`src/rtl/fifo_arb_pkg.sv`:
```
`default_nettype none
// ============================================================================
// Module   : fifo_arb_pkg
// Purpose  : Shared state type, stat width and round-robin helper for the
//            fifo write arbiter and its picker.
// Revision : 1.0 - initial release
// ============================================================================
package fifo_arb_pkg;

    typedef enum logic {
        ARB_IDLE  = 1'b0,
        ARB_GRANT = 1'b1
    } arb_state_t;

    localparam int STAT_W  = 32;
    localparam int MAX_REQ = 32;
    localparam int MAX_IDX = $clog2(MAX_REQ);

    // First valid index after 'last', wrapping modulo n; returns 'last' when none valid.
    function automatic int rr_next(input int last, input logic [MAX_REQ-1:0] valid, input int n);
        int   cand;
        logic hit;
        rr_next = last;
        hit     = 1'b0;
        for (int i = 1; i <= MAX_REQ; i++) begin
            if (!hit && (i <= n)) begin
                cand = last + i;
                if (cand >= n) begin
                    cand = cand - n;
                end
                if (valid[cand[MAX_IDX-1:0]]) begin
                    rr_next = cand;
                    hit     = 1'b1;
                end
            end
        end
    endfunction

endpackage : fifo_arb_pkg
`default_nettype wire

```
`src/rtl/fifo_wr_arbiter_rr_pick.sv`:
```
`default_nettype none
// ============================================================================
// Module   : rr_pick
// Purpose  : Combinational round-robin picker: scans from last_idx+1 upward.
// Revision : 1.0 - initial release
// ============================================================================
module rr_pick
    import fifo_arb_pkg::*;
#(
    parameter int N_REQ = 4,
    parameter int IDX_W = (N_REQ > 1) ? $clog2(N_REQ) : 1
) (
    input  logic [N_REQ-1:0] valid_i,
    input  logic [IDX_W-1:0] last_idx_i,
    output logic [IDX_W-1:0] idx_o,
    output logic             found_o
);

    logic [MAX_REQ-1:0] valid_ext;
    int                 pick;

    always_comb begin
        valid_ext                = '0;
        valid_ext[N_REQ-1:0]     = valid_i;
        pick                     = rr_next(int'(last_idx_i), valid_ext, N_REQ);
        idx_o                    = IDX_W'(pick);
        found_o                  = |valid_i;
    end

endmodule : rr_pick
`default_nettype wire

```
`src/rtl/fifo_wr_arbiter.sv`:
```
`default_nettype none
// ============================================================================
// Module   : fifo_wr_arbiter
// Purpose  : Round-robin, burst-bounded sharing of one fifo write port between
//            N_REQ producers. Optional stats under FIFO_WR_ARB_STATS_EN.
// Revision : 1.0 - initial release
// ============================================================================
module fifo_wr_arbiter
    import fifo_arb_pkg::*;
#(
    parameter int DWIDTH    = 32,
    parameter int AWIDTH    = 4,
    parameter int N_REQ     = 4,
    parameter int BURST_LEN = 4
) (
    input  logic                    clk_i,
    input  logic                    arst_n_i,
    input  logic [N_REQ*DWIDTH-1:0] req_data_i,
    input  logic [N_REQ-1:0]        req_valid_i,
    output logic [N_REQ-1:0]        req_ready_o,
    output logic [DWIDTH-1:0]       fifo_data_o,
    output logic                    fifo_wrreq_o,
    input  logic                    fifo_full_i,
    input  logic [AWIDTH:0]         fifo_usedw_i,
    output logic [N_REQ-1:0]        grant_o,
    output logic                    busy_o
`ifdef FIFO_WR_ARB_STATS_EN
    ,
    output logic [N_REQ*STAT_W-1:0] stat_beats_o,
    output logic [STAT_W-1:0]       stat_full_cyc_o,
    output logic [AWIDTH:0]         stat_max_usedw_o
`endif
);

    localparam int IDX_W = (N_REQ > 1) ? $clog2(N_REQ) : 1;
    localparam int CNT_W = $clog2(BURST_LEN + 1);
    localparam logic [CNT_W-1:0] LAST_BEAT = CNT_W'(BURST_LEN - 1);

    arb_state_t       state_q, state_d;
    logic [IDX_W-1:0] owner_q, owner_d;
    logic [IDX_W-1:0] last_idx_q, last_idx_d;
    logic [CNT_W-1:0] beat_cnt_q, beat_cnt_d;
    logic [N_REQ-1:0] grant_q, grant_d;

    logic [IDX_W-1:0] pick_idx;
    logic             pick_found;
    logic             transfer;

    rr_pick #(
        .N_REQ (N_REQ),
        .IDX_W (IDX_W)
    ) u_rr_pick (
        .valid_i    (req_valid_i),
        .last_idx_i (last_idx_q),
        .idx_o      (pick_idx),
        .found_o    (pick_found)
    );

    always_comb begin
        state_d     = state_q;
        owner_d     = owner_q;
        last_idx_d  = last_idx_q;
        beat_cnt_d  = beat_cnt_q;
        grant_d     = grant_q;
        req_ready_o = '0;
        transfer    = 1'b0;

        case (state_q)
            ARB_IDLE: begin
                if (pick_found) begin
                    state_d    = ARB_GRANT;
                    owner_d    = pick_idx;
                    grant_d    = N_REQ'(1) << pick_idx;
                    beat_cnt_d = '0;
                end
            end
            ARB_GRANT: begin
                // Full stalls the burst without consuming a beat; the grant is kept.
                req_ready_o[owner_q] = !fifo_full_i;
                transfer             = req_valid_i[owner_q] && !fifo_full_i;
                if (transfer) begin
                    beat_cnt_d = beat_cnt_q + 1'b1;
                end
                if ((transfer && (beat_cnt_q == LAST_BEAT)) || !req_valid_i[owner_q]) begin
                    state_d    = ARB_IDLE;
                    last_idx_d = owner_q;
                    grant_d    = '0;
                    beat_cnt_d = '0;
                end
            end
            default: begin
                state_d = ARB_IDLE;
                grant_d = '0;
            end
        endcase
    end

    always_ff @(posedge clk_i or negedge arst_n_i) begin
        if (!arst_n_i) begin
            state_q    <= ARB_IDLE;
            owner_q    <= '0;
            last_idx_q <= IDX_W'(N_REQ - 1);
            beat_cnt_q <= '0;
            grant_q    <= '0;
        end else begin
            state_q    <= state_d;
            owner_q    <= owner_d;
            last_idx_q <= last_idx_d;
            beat_cnt_q <= beat_cnt_d;
            grant_q    <= grant_d;
        end
    end

    assign fifo_wrreq_o = transfer;
    assign fifo_data_o  = req_data_i[owner_q*DWIDTH +: DWIDTH];
    assign grant_o      = grant_q;
    assign busy_o       = (state_q == ARB_GRANT);

`ifdef FIFO_WR_ARB_STATS_EN
    logic [N_REQ-1:0][STAT_W-1:0] stat_beats_q, stat_beats_d;
    logic [STAT_W-1:0]            stat_full_cyc_q, stat_full_cyc_d;
    logic [AWIDTH:0]              stat_max_usedw_q, stat_max_usedw_d;

    always_comb begin
        stat_beats_d     = stat_beats_q;
        stat_full_cyc_d  = stat_full_cyc_q;
        stat_max_usedw_d = stat_max_usedw_q;
        if (transfer) begin
            stat_beats_d[owner_q] = stat_beats_q[owner_q] + 1'b1;
        end
        if ((state_q == ARB_GRANT) && fifo_full_i) begin
            stat_full_cyc_d = stat_full_cyc_q + 1'b1;
        end
        if (fifo_usedw_i > stat_max_usedw_q) begin
            stat_max_usedw_d = fifo_usedw_i;
        end
    end

    always_ff @(posedge clk_i or negedge arst_n_i) begin
        if (!arst_n_i) begin
            stat_beats_q     <= '0;
            stat_full_cyc_q  <= '0;
            stat_max_usedw_q <= '0;
        end else begin
            stat_beats_q     <= stat_beats_d;
            stat_full_cyc_q  <= stat_full_cyc_d;
            stat_max_usedw_q <= stat_max_usedw_d;
        end
    end

    assign stat_beats_o     = stat_beats_q;
    assign stat_full_cyc_o  = stat_full_cyc_q;
    assign stat_max_usedw_o = stat_max_usedw_q;
`else
    // usedw only feeds the stats; fold it so it is not left dangling.
    logic unused_usedw;
    assign unused_usedw = ^fifo_usedw_i;
`endif

endmodule : fifo_wr_arbiter
`default_nettype wire

```
`config.mk`:
```
export PLATFORM = ihp-sg13g2
export DESIGN_NAME = fifo_wr_arbiter
export DESIGN_NICKNAME = d
export VERILOG_FILES = /design/src/rtl/fifo_arb_pkg.sv /design/src/rtl/fifo_wr_arbiter_rr_pick.sv /design/src/rtl/fifo_wr_arbiter.sv
export SDC_FILE = /design/constraint.sdc
export NUM_CORES = 1
export LEC_CHECK = 0
export ABC_AREA = 1
export BUFFER_PORTS_ARGS = -buffer_cell sg13g2_buf_4
export CORE_MARGIN = 30
export CORE_UTILIZATION = 37
export DETAILED_ROUTE_END_ITERATION = 8
export GPL_TIMING_DRIVEN = 0
export PLACE_DENSITY_LB_ADDON = 0.05
export RECOVER_POWER = 100
export SLEW_MARGIN = 20
export SYNTH_ARGS = -nofsm -noshare
export SYNTH_HDL_FRONTEND = slang
export SYNTH_SLANG_ARGS = --single-unit
```
`constraint.sdc`:
```
create_clock -name clk_i -period 1.4 [get_ports clk_i]
set_input_delay 0.42 -clock clk_i [delete_from_list [all_inputs] [get_ports clk_i]]
set_output_delay 0.42 -clock clk_i [all_outputs]
set_load 0.02 [all_outputs]
```
==> results of run 1 <==
[metal layers]
metal	up-vias	GRT usage (%)
Metal2	1604	35.2
Metal3	504	15.9
Metal1	1276	-
Metal5	-	0
Metal4	30	3.04
[critical path, delay by kind of cell (launching register included)]
kind,cells,cell delay (ps)
and+or+nand+nor,11,1110
DFF,1,210
buffers and inverters,2,180
[worst max-delay path by stage]
stage / startpoint / endpoint / slack (ps) / cells past startpoint
floorplan: owner_q[1] / req_ready_o[2] / 190 / 4
global placement: owner_q[1] / req_ready_o[2] / 30 / 5
detailed placement: owner_q[1] / req_ready_o[2] / -130 / 6
CTS: owner_q[1] / fifo_data_o[18] / -40 / 8
global route: last_idx_q[0] / grant_o[1] / -260 / 13
finish: last_idx_q[0] / grant_o[1] / -230 / 13
[placed cells by master, fill, tap and decap left out, types with 2 or more instances in the layout]
master           netlist  routed
sg13g2_dfrbpq_1       12       9
sg13g2_nor2_1         15       9
sg13g2_buf_4           0     162
sg13g2_buf_8           1      28
sg13g2_a21oi_1         3       2
sg13g2_inv_1          11      10
sg13g2_nand3_1         5       5
sg13g2_xor2_1          2       2
sg13g2_nand2_1        75      54
sg13g2_buf_16          0       9
sg13g2_nand2_2         2      23
sg13g2_nor2b_2         1       7
sg13g2_nor2_2          1       7
sg13g2_a22oi_1        66      66
sg13g2_dfrbpq_2        0       3
sg13g2_buf_1          12      32
sg13g2_o21ai_1         8       8
sg13g2_buf_2           2       5
[power by group through the flow]
| stage | logic (µW) | registers [µW] | clock network (µW) |
|---|---|---|---|
| 6_report | 5290 | 764 | 168 |
| 5_1_grt | 5420 | 771 | 172 |
| 4_1_cts | 4180 | 732 | 151 |
| 3_5_place_dp | 3240 | 735 | 0 |
| 3_3_place_gp | 3070 | 727 | 0 |
| 2_1_floorplan | 1650 | 733 | 0 |
[kinds of logic (layout without fill, tap and decap cells)]
| family | Yosys count | in the layout |
|---|---|---|
| DFF | 12 | 12 |
| AOI/OAI and AO/OA | 78 | 78 |
| buffers and inverters | 26 | 248 |
| xor gates and xnor gates | 3 | 3 |
| and+or+nand+nor | 110 | 110 |
[what timing repair did]
action | 4_1_cts | 5_1_grt
pin swaps | 8 | 14
setup buffers | 14 | 17
endpoints found under the setup margin | 36 | 45
endpoints found under the hold margin | 0 | 0
resized for setup | 81 | 46
[through the flow]
step           util, %  total power [µW]
2_1_floorplan        -              2390
3_3_place_gp      78.0              3800
3_5_place_dp      79.7              3980
4_1_cts           90.7              5060
5_1_grt           96.1              6360
6_report          96.1              6230
[area by class of cell]
| type | instances | area share [%] |
|---|---|---|
| Timing Repair Buffer | 221 | 53.6 |
| Multi-Input combinational cell | 191 | 29.8 |
| Sequential cell | 12 | 9.53 |
| Buffer | 13 | 5.27 |
| Inverter | 11 | 1.05 |
| Clock buffer | 3 | 0.699 |
[Yosys cell counts]
cell / n
sg13g2_xnor2_1: 1
sg13g2_nand2b_2: 1
sg13g2_o21ai_1: 8
sg13g2_nand3_1: 5
sg13g2_nor2_2: 1
sg13g2_a21o_1: 1
sg13g2_dfrbpq_1: 12
sg13g2_nor2b_2: 1
sg13g2_buf_2: 2
sg13g2_nor2_1: 15
sg13g2_xor2_1: 2
sg13g2_nand2_1: 75
sg13g2_inv_1: 11
sg13g2_nor2b_1: 7
sg13g2_nand2b_1: 1
sg13g2_buf_1: 12
sg13g2_a21oi_1: 3
sg13g2_a22oi_1: 66
sg13g2_buf_8: 1
sg13g2_nand2_2: 2
sg13g2_nor3_1: 2
[registers in the layout, summed over array words and instances (netlist names)]
signal	flops
owner_q	2
grant_o	4
beat_cnt_q	3
busy_o	1
last_idx_q	2
==> impl_summary.log, run 1 <==
[metrics] outcome: finished, violations left
[metrics] failing checks: negative setup slack
[metrics] Sum Neg Setup Slack: -4310 ps
[metrics] number of standard cells in the final layout excluding fillers: 451
[metrics] number of H-tree levels: 1
[metrics] cell depth of the worst flop-to-flop path: 13
[metrics] XOR/XNOR share of the synthesized area: 1.74%
[metrics] leak pwr: 0.128 µW
[metrics] clk sinks: 12
[metrics] Setup WS post-layout: -234 ps
[metrics] Worst Hold Endpoint: beat_cnt_q[2]
[metrics] master cell of the clock root buffer: sg13g2_buf_4
[metrics] total routed wire length on the Metal2 layer: 9900 µm
[metrics] placed cell count: 420
[metrics] final setup violation count: 41
[metrics] fraction of power consumed by combinational cells: 85.0%
[metrics] Filler Cells Inserted: 88
[metrics] aggregate routed wire length: 23200 µm
[metrics] Critical Path, Cell by Cell: buf_8 -> buf_4 -> nand2_1 -> nand2_1 -> nand2_2 -> nand2_1 -> nand2_1 -> nand2_1 -> nand2_2 -> nand2_2 -> nor2_2 -> nand3_1 -> nand2_1
[metrics] clock buffers created by TritonCTS: 3
[metrics] cell internal pwr: 3290 µW
[metrics] port bufs: 176
[metrics] routed wirelength normalized by instance count: 51.5 µm
[metrics] maximum clock skew at final layout: 6.40 ps
[metrics] Top-Level Pins: 182
[metrics] pin slew with the least headroom to its limit: 289 ps
[metrics] combinational family with the most area after synthesis: simple AND/OR/NAND/NOR gates
[metrics] startpoint of the lowest-slack register-to-register path: last_idx_q[0]
[metrics] Max Clk Rate: 0.612 GHz
[metrics] multiplexer share of the synthesized area: 0%
[metrics] drt via density: 7.57
[metrics] synthesized instance count: 229
[metrics] Switch Pwr: 2930 µW
[metrics] post-synthesis cell type count: 21
[metrics] switching share of power: 47.1%
[metrics] pre-CTS setup slack: -129 ps
[metrics] number of nets with antenna violations after detailed routing: 0
[metrics] max-fanout violation count: 0
[metrics] simple logic cell fraction of the synthesized area: 34.0%
[metrics] share of layout cells above drive strength 1: 55.0%
[metrics] Post-Route Hold Slack: 298 ps
[metrics] area used by multi-input combinational logic: 0.00186 mm²
[metrics] vias in the first global route: 2791
[metrics] largest driver fanout on the critical path: 8
[metrics] Max clock buf depth: 2
[metrics] number of nets at the end of the flow: 593
[metrics] CTS tree: done
[metrics] chip height: 142 µm
[metrics] Antenna Diode Count: 0
[metrics] destination of the worst register-to-register timing path: grant_o[1]
[metrics] Well-Tap Cells: 0
[metrics] post-synthesis average cell area: 10.9 µm²
[metrics] relative slew slack: 88.5%
[metrics] routed length on Metal3: 8030 µm
[metrics] sequential cell area in the final layout: 593 µm²
[metrics] hold-fix buffers at CTS: 0
[metrics] global placement routability congestion: 0.621
[metrics] grt ovf: 0
[metrics] Slowest Stage Delay on Critical Path: 210 ps
[metrics] Area Overhead vs Synth: 149%
[metrics] worst hold path cell count: 1
[metrics] maximum number of pins on one net before global-route repair: 9
[metrics] Vias: 3414
[metrics] effective utilization at floorplan: 38.6%
[metrics] fraction of post-synthesis cell area in the top cell type by area: 28.7%
[metrics] Horiz. Die Dim: 142 µm
[metrics] placeable core region: 0.00648 mm²
[metrics] number of cell rows: 21
[metrics] Power Density: 1000 mW/mm²
[metrics] cell taking the most area after synthesis: sg13g2_a22oi_1
[metrics] drt first-iter violations: 528
[metrics] routed length on Metal4: 5160 µm
[metrics] highest metal used: Metal5
[metrics] count of pins over their slew limit: 0
[metrics] # DRC: 0
[metrics] Worst Setup End Kind: flip-flop
[metrics] worst endpoint required time: 1450 ps
[metrics] total placed instance area: 0.00516 mm²
[metrics] post-route cell area: 0.00623 mm²
[metrics] worst min-delay path startpoint: beat_cnt_q[2]
[metrics] overall routing resource usage: 12.9%
[metrics] number of hold violations in the final report: 0
[metrics] Most Frequent Cell on Critical Path: sg13g2_nand2_1
[metrics] Worst Hold Class: reg -> reg
[metrics] max_cap viols: 0
[metrics] fraction of the mapped netlist area in compound gates: 33.2%
[metrics] Initial DRT Pass Iterations: 5
[metrics] number of antenna violations at the first check in global routing: 0
[metrics] sequential group share of total power: 12.3%
[metrics] area of the mapped netlist: 0.00250 mm²
[metrics] period utilization: 117%
[metrics] Syn Nets: 369
[metrics] first-pass GRT wire length: 26600 µm
[metrics] proportion of power drawn by the clock network: 2.7%
[metrics] Clock Latency Late Sink: 180 ps
[metrics] warnings from Yosys: 1
[metrics] class of the most critical setup path: reg -> reg
[metrics] half-perimeter wire length after detailed placement: 14300 µm
[metrics] cell types with the largest area share after synthesis: sg13g2_a22oi_1, sg13g2_dfrbpq_1, sg13g2_nand2_1, sg13g2_nor2_1, sg13g2_buf_1
[metrics] final critical delay including setup and external delays: 1630 ps
[metrics] RSZ-0062 raised after global routing: yes
[metrics] CP max-delay cell: sg13g2_dfrbpq_2
[metrics] Arr. time, crit path: 1680 ps
[metrics] register bit total from synthesis: 12
[metrics] sequential area share after synthesis: 23.5%
[metrics] nature of the critical path startpoint: flip-flop
[metrics] Total Die Area: 0.0202 mm²
[metrics] clock transition at the registers of the reported paths: 50 ps
[metrics] worst reg2reg setup slack: -230 ps
[metrics] maximum vdd ir drop: 27700 µV
Note: power is estimated with default switching activity, not from simulation.
==> run 2: changes to the inputs <==
CORE_UTILIZATION = 33   (was 37)
SETUP_SLACK_MARGIN = 0.05   (was unset)
clock period = 1.5 ns   (was 1.4 ns; I/O delays follow)
==> run 2 against run 1 <==
Against the previous run:
- global-route usage fell by 3.3 points
- highest routed layer is now Metal4
- clock-buffer cell count is the same
- via count down 22%
- die area up 6.9%
- critical path type is now reg -> out
- the flow still finishes with violations (negative setup slack)
- critical path depth decreased by 6
- first-iteration DRC count fell by 70%
- total power down 15%
- routed wire length down 28%
==> impl_summary.log, run 2 (synthesis gave the netlist of run 1 again) <==
[metrics] outcome: finished, violations left
[metrics] failing checks: negative setup slack
[metrics] port bufs: 176 (unchanged)
[metrics] Setup WS post-layout: -10.2 ps (+224 ps)
[metrics] vias in the first global route: 2454 (-12%)
[metrics] drt first-iter violations: 156 (-70%)
[metrics] relative slew slack: 91.0% (+2.6 points)
[metrics] nature of the critical path startpoint: flip-flop
[metrics] RSZ-0062 raised after global routing: yes
[metrics] period utilization: 101%
[metrics] Vias: 2661 (-22%)
[metrics] pin slew with the least headroom to its limit: 225 ps (-63.9 ps)
[metrics] Max Clk Rate: 0.662 GHz
[metrics] Arr. time, crit path: 1060 ps (-620 ps)
[metrics] number of nets at the end of the flow: 577 (-2.7%)
[metrics] routed length on Metal3: 6150 µm (-23%)
[metrics] half-perimeter wire length after detailed placement: 14000 µm (-1.7%)
[metrics] # DRC: 0 (unchanged)
[metrics] cell depth of the worst flop-to-flop path: 12 (-1)
[metrics] final critical delay including setup and external delays: 1510 ps
[metrics] leak pwr: 0.162 µW (+26%)
[metrics] aggregate routed wire length: 16700 µm (-28%)
[metrics] max-fanout violation count: 0 (unchanged)
[metrics] largest driver fanout on the critical path: 8 (unchanged)
[metrics] Worst Setup End Kind: output pin
[metrics] worst endpoint required time: 1050 ps (-400 ps)
[metrics] total routed wire length on the Metal2 layer: 9330 µm (-5.8%)
[metrics] final setup violation count: 1 (-98%)
[metrics] grt ovf: 0 (unchanged)
[metrics] top library cells by usage in the layout, fill and taps aside: sg13g2_buf_4, sg13g2_a22oi_1, sg13g2_nand2_1
[metrics] maximum clock skew at final layout: 2.24 ps (-4.17 ps)
[metrics] routed wirelength normalized by instance count: 38.5 µm (-25%)
[metrics] Horiz. Die Dim: 147 µm (+3.4%)
[metrics] max_cap viols: 0 (unchanged)
[metrics] Antenna Diode Count: 0 (unchanged)
[metrics] chip height: 147 µm (+3.4%)
[metrics] number of flip-flops in the largest register: 4 (unchanged)
[metrics] Clock Latency Late Sink: 170 ps (about the same)
[metrics] startpoint of the lowest-slack register-to-register path: last_idx_q[0]
[metrics] clock transition at the registers of the reported paths: 40 ps (about the same)
[metrics] maximum vdd ir drop: 11400 µV (-59%)
[metrics] placeable core region: 0.00719 mm² (+11%)
[metrics] CTS tree: done
[metrics] destination of the worst register-to-register timing path: grant_o[3]
[metrics] effective utilization at floorplan: 34.8% (-3.8 points)
[metrics] Post-Route Hold Slack: 299 ps (+0.839 ps)
[metrics] maximum number of pins on one net before global-route repair: 9 (unchanged)
[metrics] number of H-tree levels: 1 (unchanged)
[metrics] worst min-delay path startpoint: grant_o[0]
[metrics] class of the most critical setup path: reg -> out
[metrics] worst reg2reg setup slack: 160 ps (+390 ps)
[metrics] number of antenna violations at the first check in global routing: 0 (unchanged)
[metrics] share of layout cells above drive strength 1: 55.4% (+0.41 points)
[metrics] Top-Level Pins: 182 (unchanged)
[metrics] Worst Hold Class: reg -> reg
[metrics] Total Die Area: 0.0216 mm² (+6.9%)
[metrics] number of cell rows: 22 (+4.8%)
[metrics] drt via density: 6.12 (-19%)
[metrics] global placement routability congestion: 0.627 (+1.1%)
[metrics] number of hold violations in the final report: 0 (unchanged)
[metrics] Power Density: 867 mW/mm² (-13%)
[metrics] Well-Tap Cells: 0 (unchanged)
[metrics] most frequent standard cell in the layout excluding fill and tap cells: sg13g2_buf_4
[metrics] clock buffers created by TritonCTS: 3 (unchanged)
[metrics] number of nets with antenna violations after detailed routing: 0 (unchanged)
[metrics] routed length on Metal4: 1250 µm (-76%)
[metrics] post-layout power: 5280 µW (-15%)
[metrics] first-pass GRT wire length: 21600 µm (-19%)
[metrics] Max clock buf depth: 2 (unchanged)
[metrics] Initial DRT Pass Iterations: 4 (-1)
[metrics] Area Overhead vs Synth: 143%
[metrics] overall routing resource usage: 9.55% (-3.3 points)
[metrics] clk sinks: 12 (unchanged)
[metrics] master cell of the clock root buffer: sg13g2_buf_4
[metrics] count of pins over their slew limit: 0 (unchanged)
[metrics] Worst Hold Endpoint: grant_o[0]
[metrics] worst hold path cell count: 2 (+1)
run 2: layer usage:
metal	global-route usage, %	vias up	part of all wire (%)
Metal1	-	1241	-
Metal2	26.8	1266	56
Metal3	12.9	154	37
Metal4	0.104	0	7.5
Metal5	0	-	0
run 2: stage by stage:
step / TNS [ps] / utilization, % / cell area [µm²] / setup slack, ps / cells
final: -10.2 / 84.7 / 6090 / -10.2 / 435
after global routing: -199 / 84.7 / 6090 / -54.9 / 435
after CTS: 0 / 78.1 / 5610 / 26.0 / 431
after detailed placement: -139 / 71.9 / 5160 / -28.5 / 420
after global placement: 0 / 70.4 / 5050 / 82.7 / 405
after floorplan: 0 / - / 2500 / 258 / 229
run 2: cell type report:
type | instances | area, µm²
Inverter | 11 | 65.3
Sequential cell | 12 | 591
Buffer | 15 | 269
Timing Repair Buffer | 203 | 3280
Clock buffer | 3 | 43.5
Multi-Input combinational cell | 191 | 1840
Fill cell | 241 | 1100
run 2: how the worst max path moves through the flow:
stage	startpoint	endpoint	slack [ps]	cells past startpoint
5_1_grt	owner_q[1]	fifo_data_o[23]	-50	7
3_3_place_gp	owner_q[1]	fifo_data_o[14]	80	6
3_5_place_dp	owner_q[1]	req_ready_o[2]	-30	6
4_1_cts	owner_q[1]	fifo_data_o[10]	30	7
6_report	owner_q[1]	fifo_data_o[23]	-10	7
2_1_floorplan	owner_q[1]	req_ready_o[2]	260	4
run 2: critical path, cell delays in order, from the launching register on:
cell             delay (ps)
sg13g2_dfrbpq_2         220
sg13g2_nor2b_1           80
sg13g2_buf_4            100
sg13g2_buf_8             90
sg13g2_buf_16            70
sg13g2_a22oi_1          130
sg13g2_nand2_2          100
sg13g2_buf_8            100
run 2: power by group:
part	total, µW	internal, µW	switching (µW)
Clock	139	73.6	65.5
Sequential	686	603	82.8
Combinational	4450	2400	2050
Total	5280	3080	2200
run 2: timing repair:
action / CTS / global route
setup buffers: 8 / 4
pin swaps: 4 / 19
resized for setup: 58 / 68
cloned: 0 / 0
hold buffers: 0 / 0
setup endpoints to repair: 35 / 36
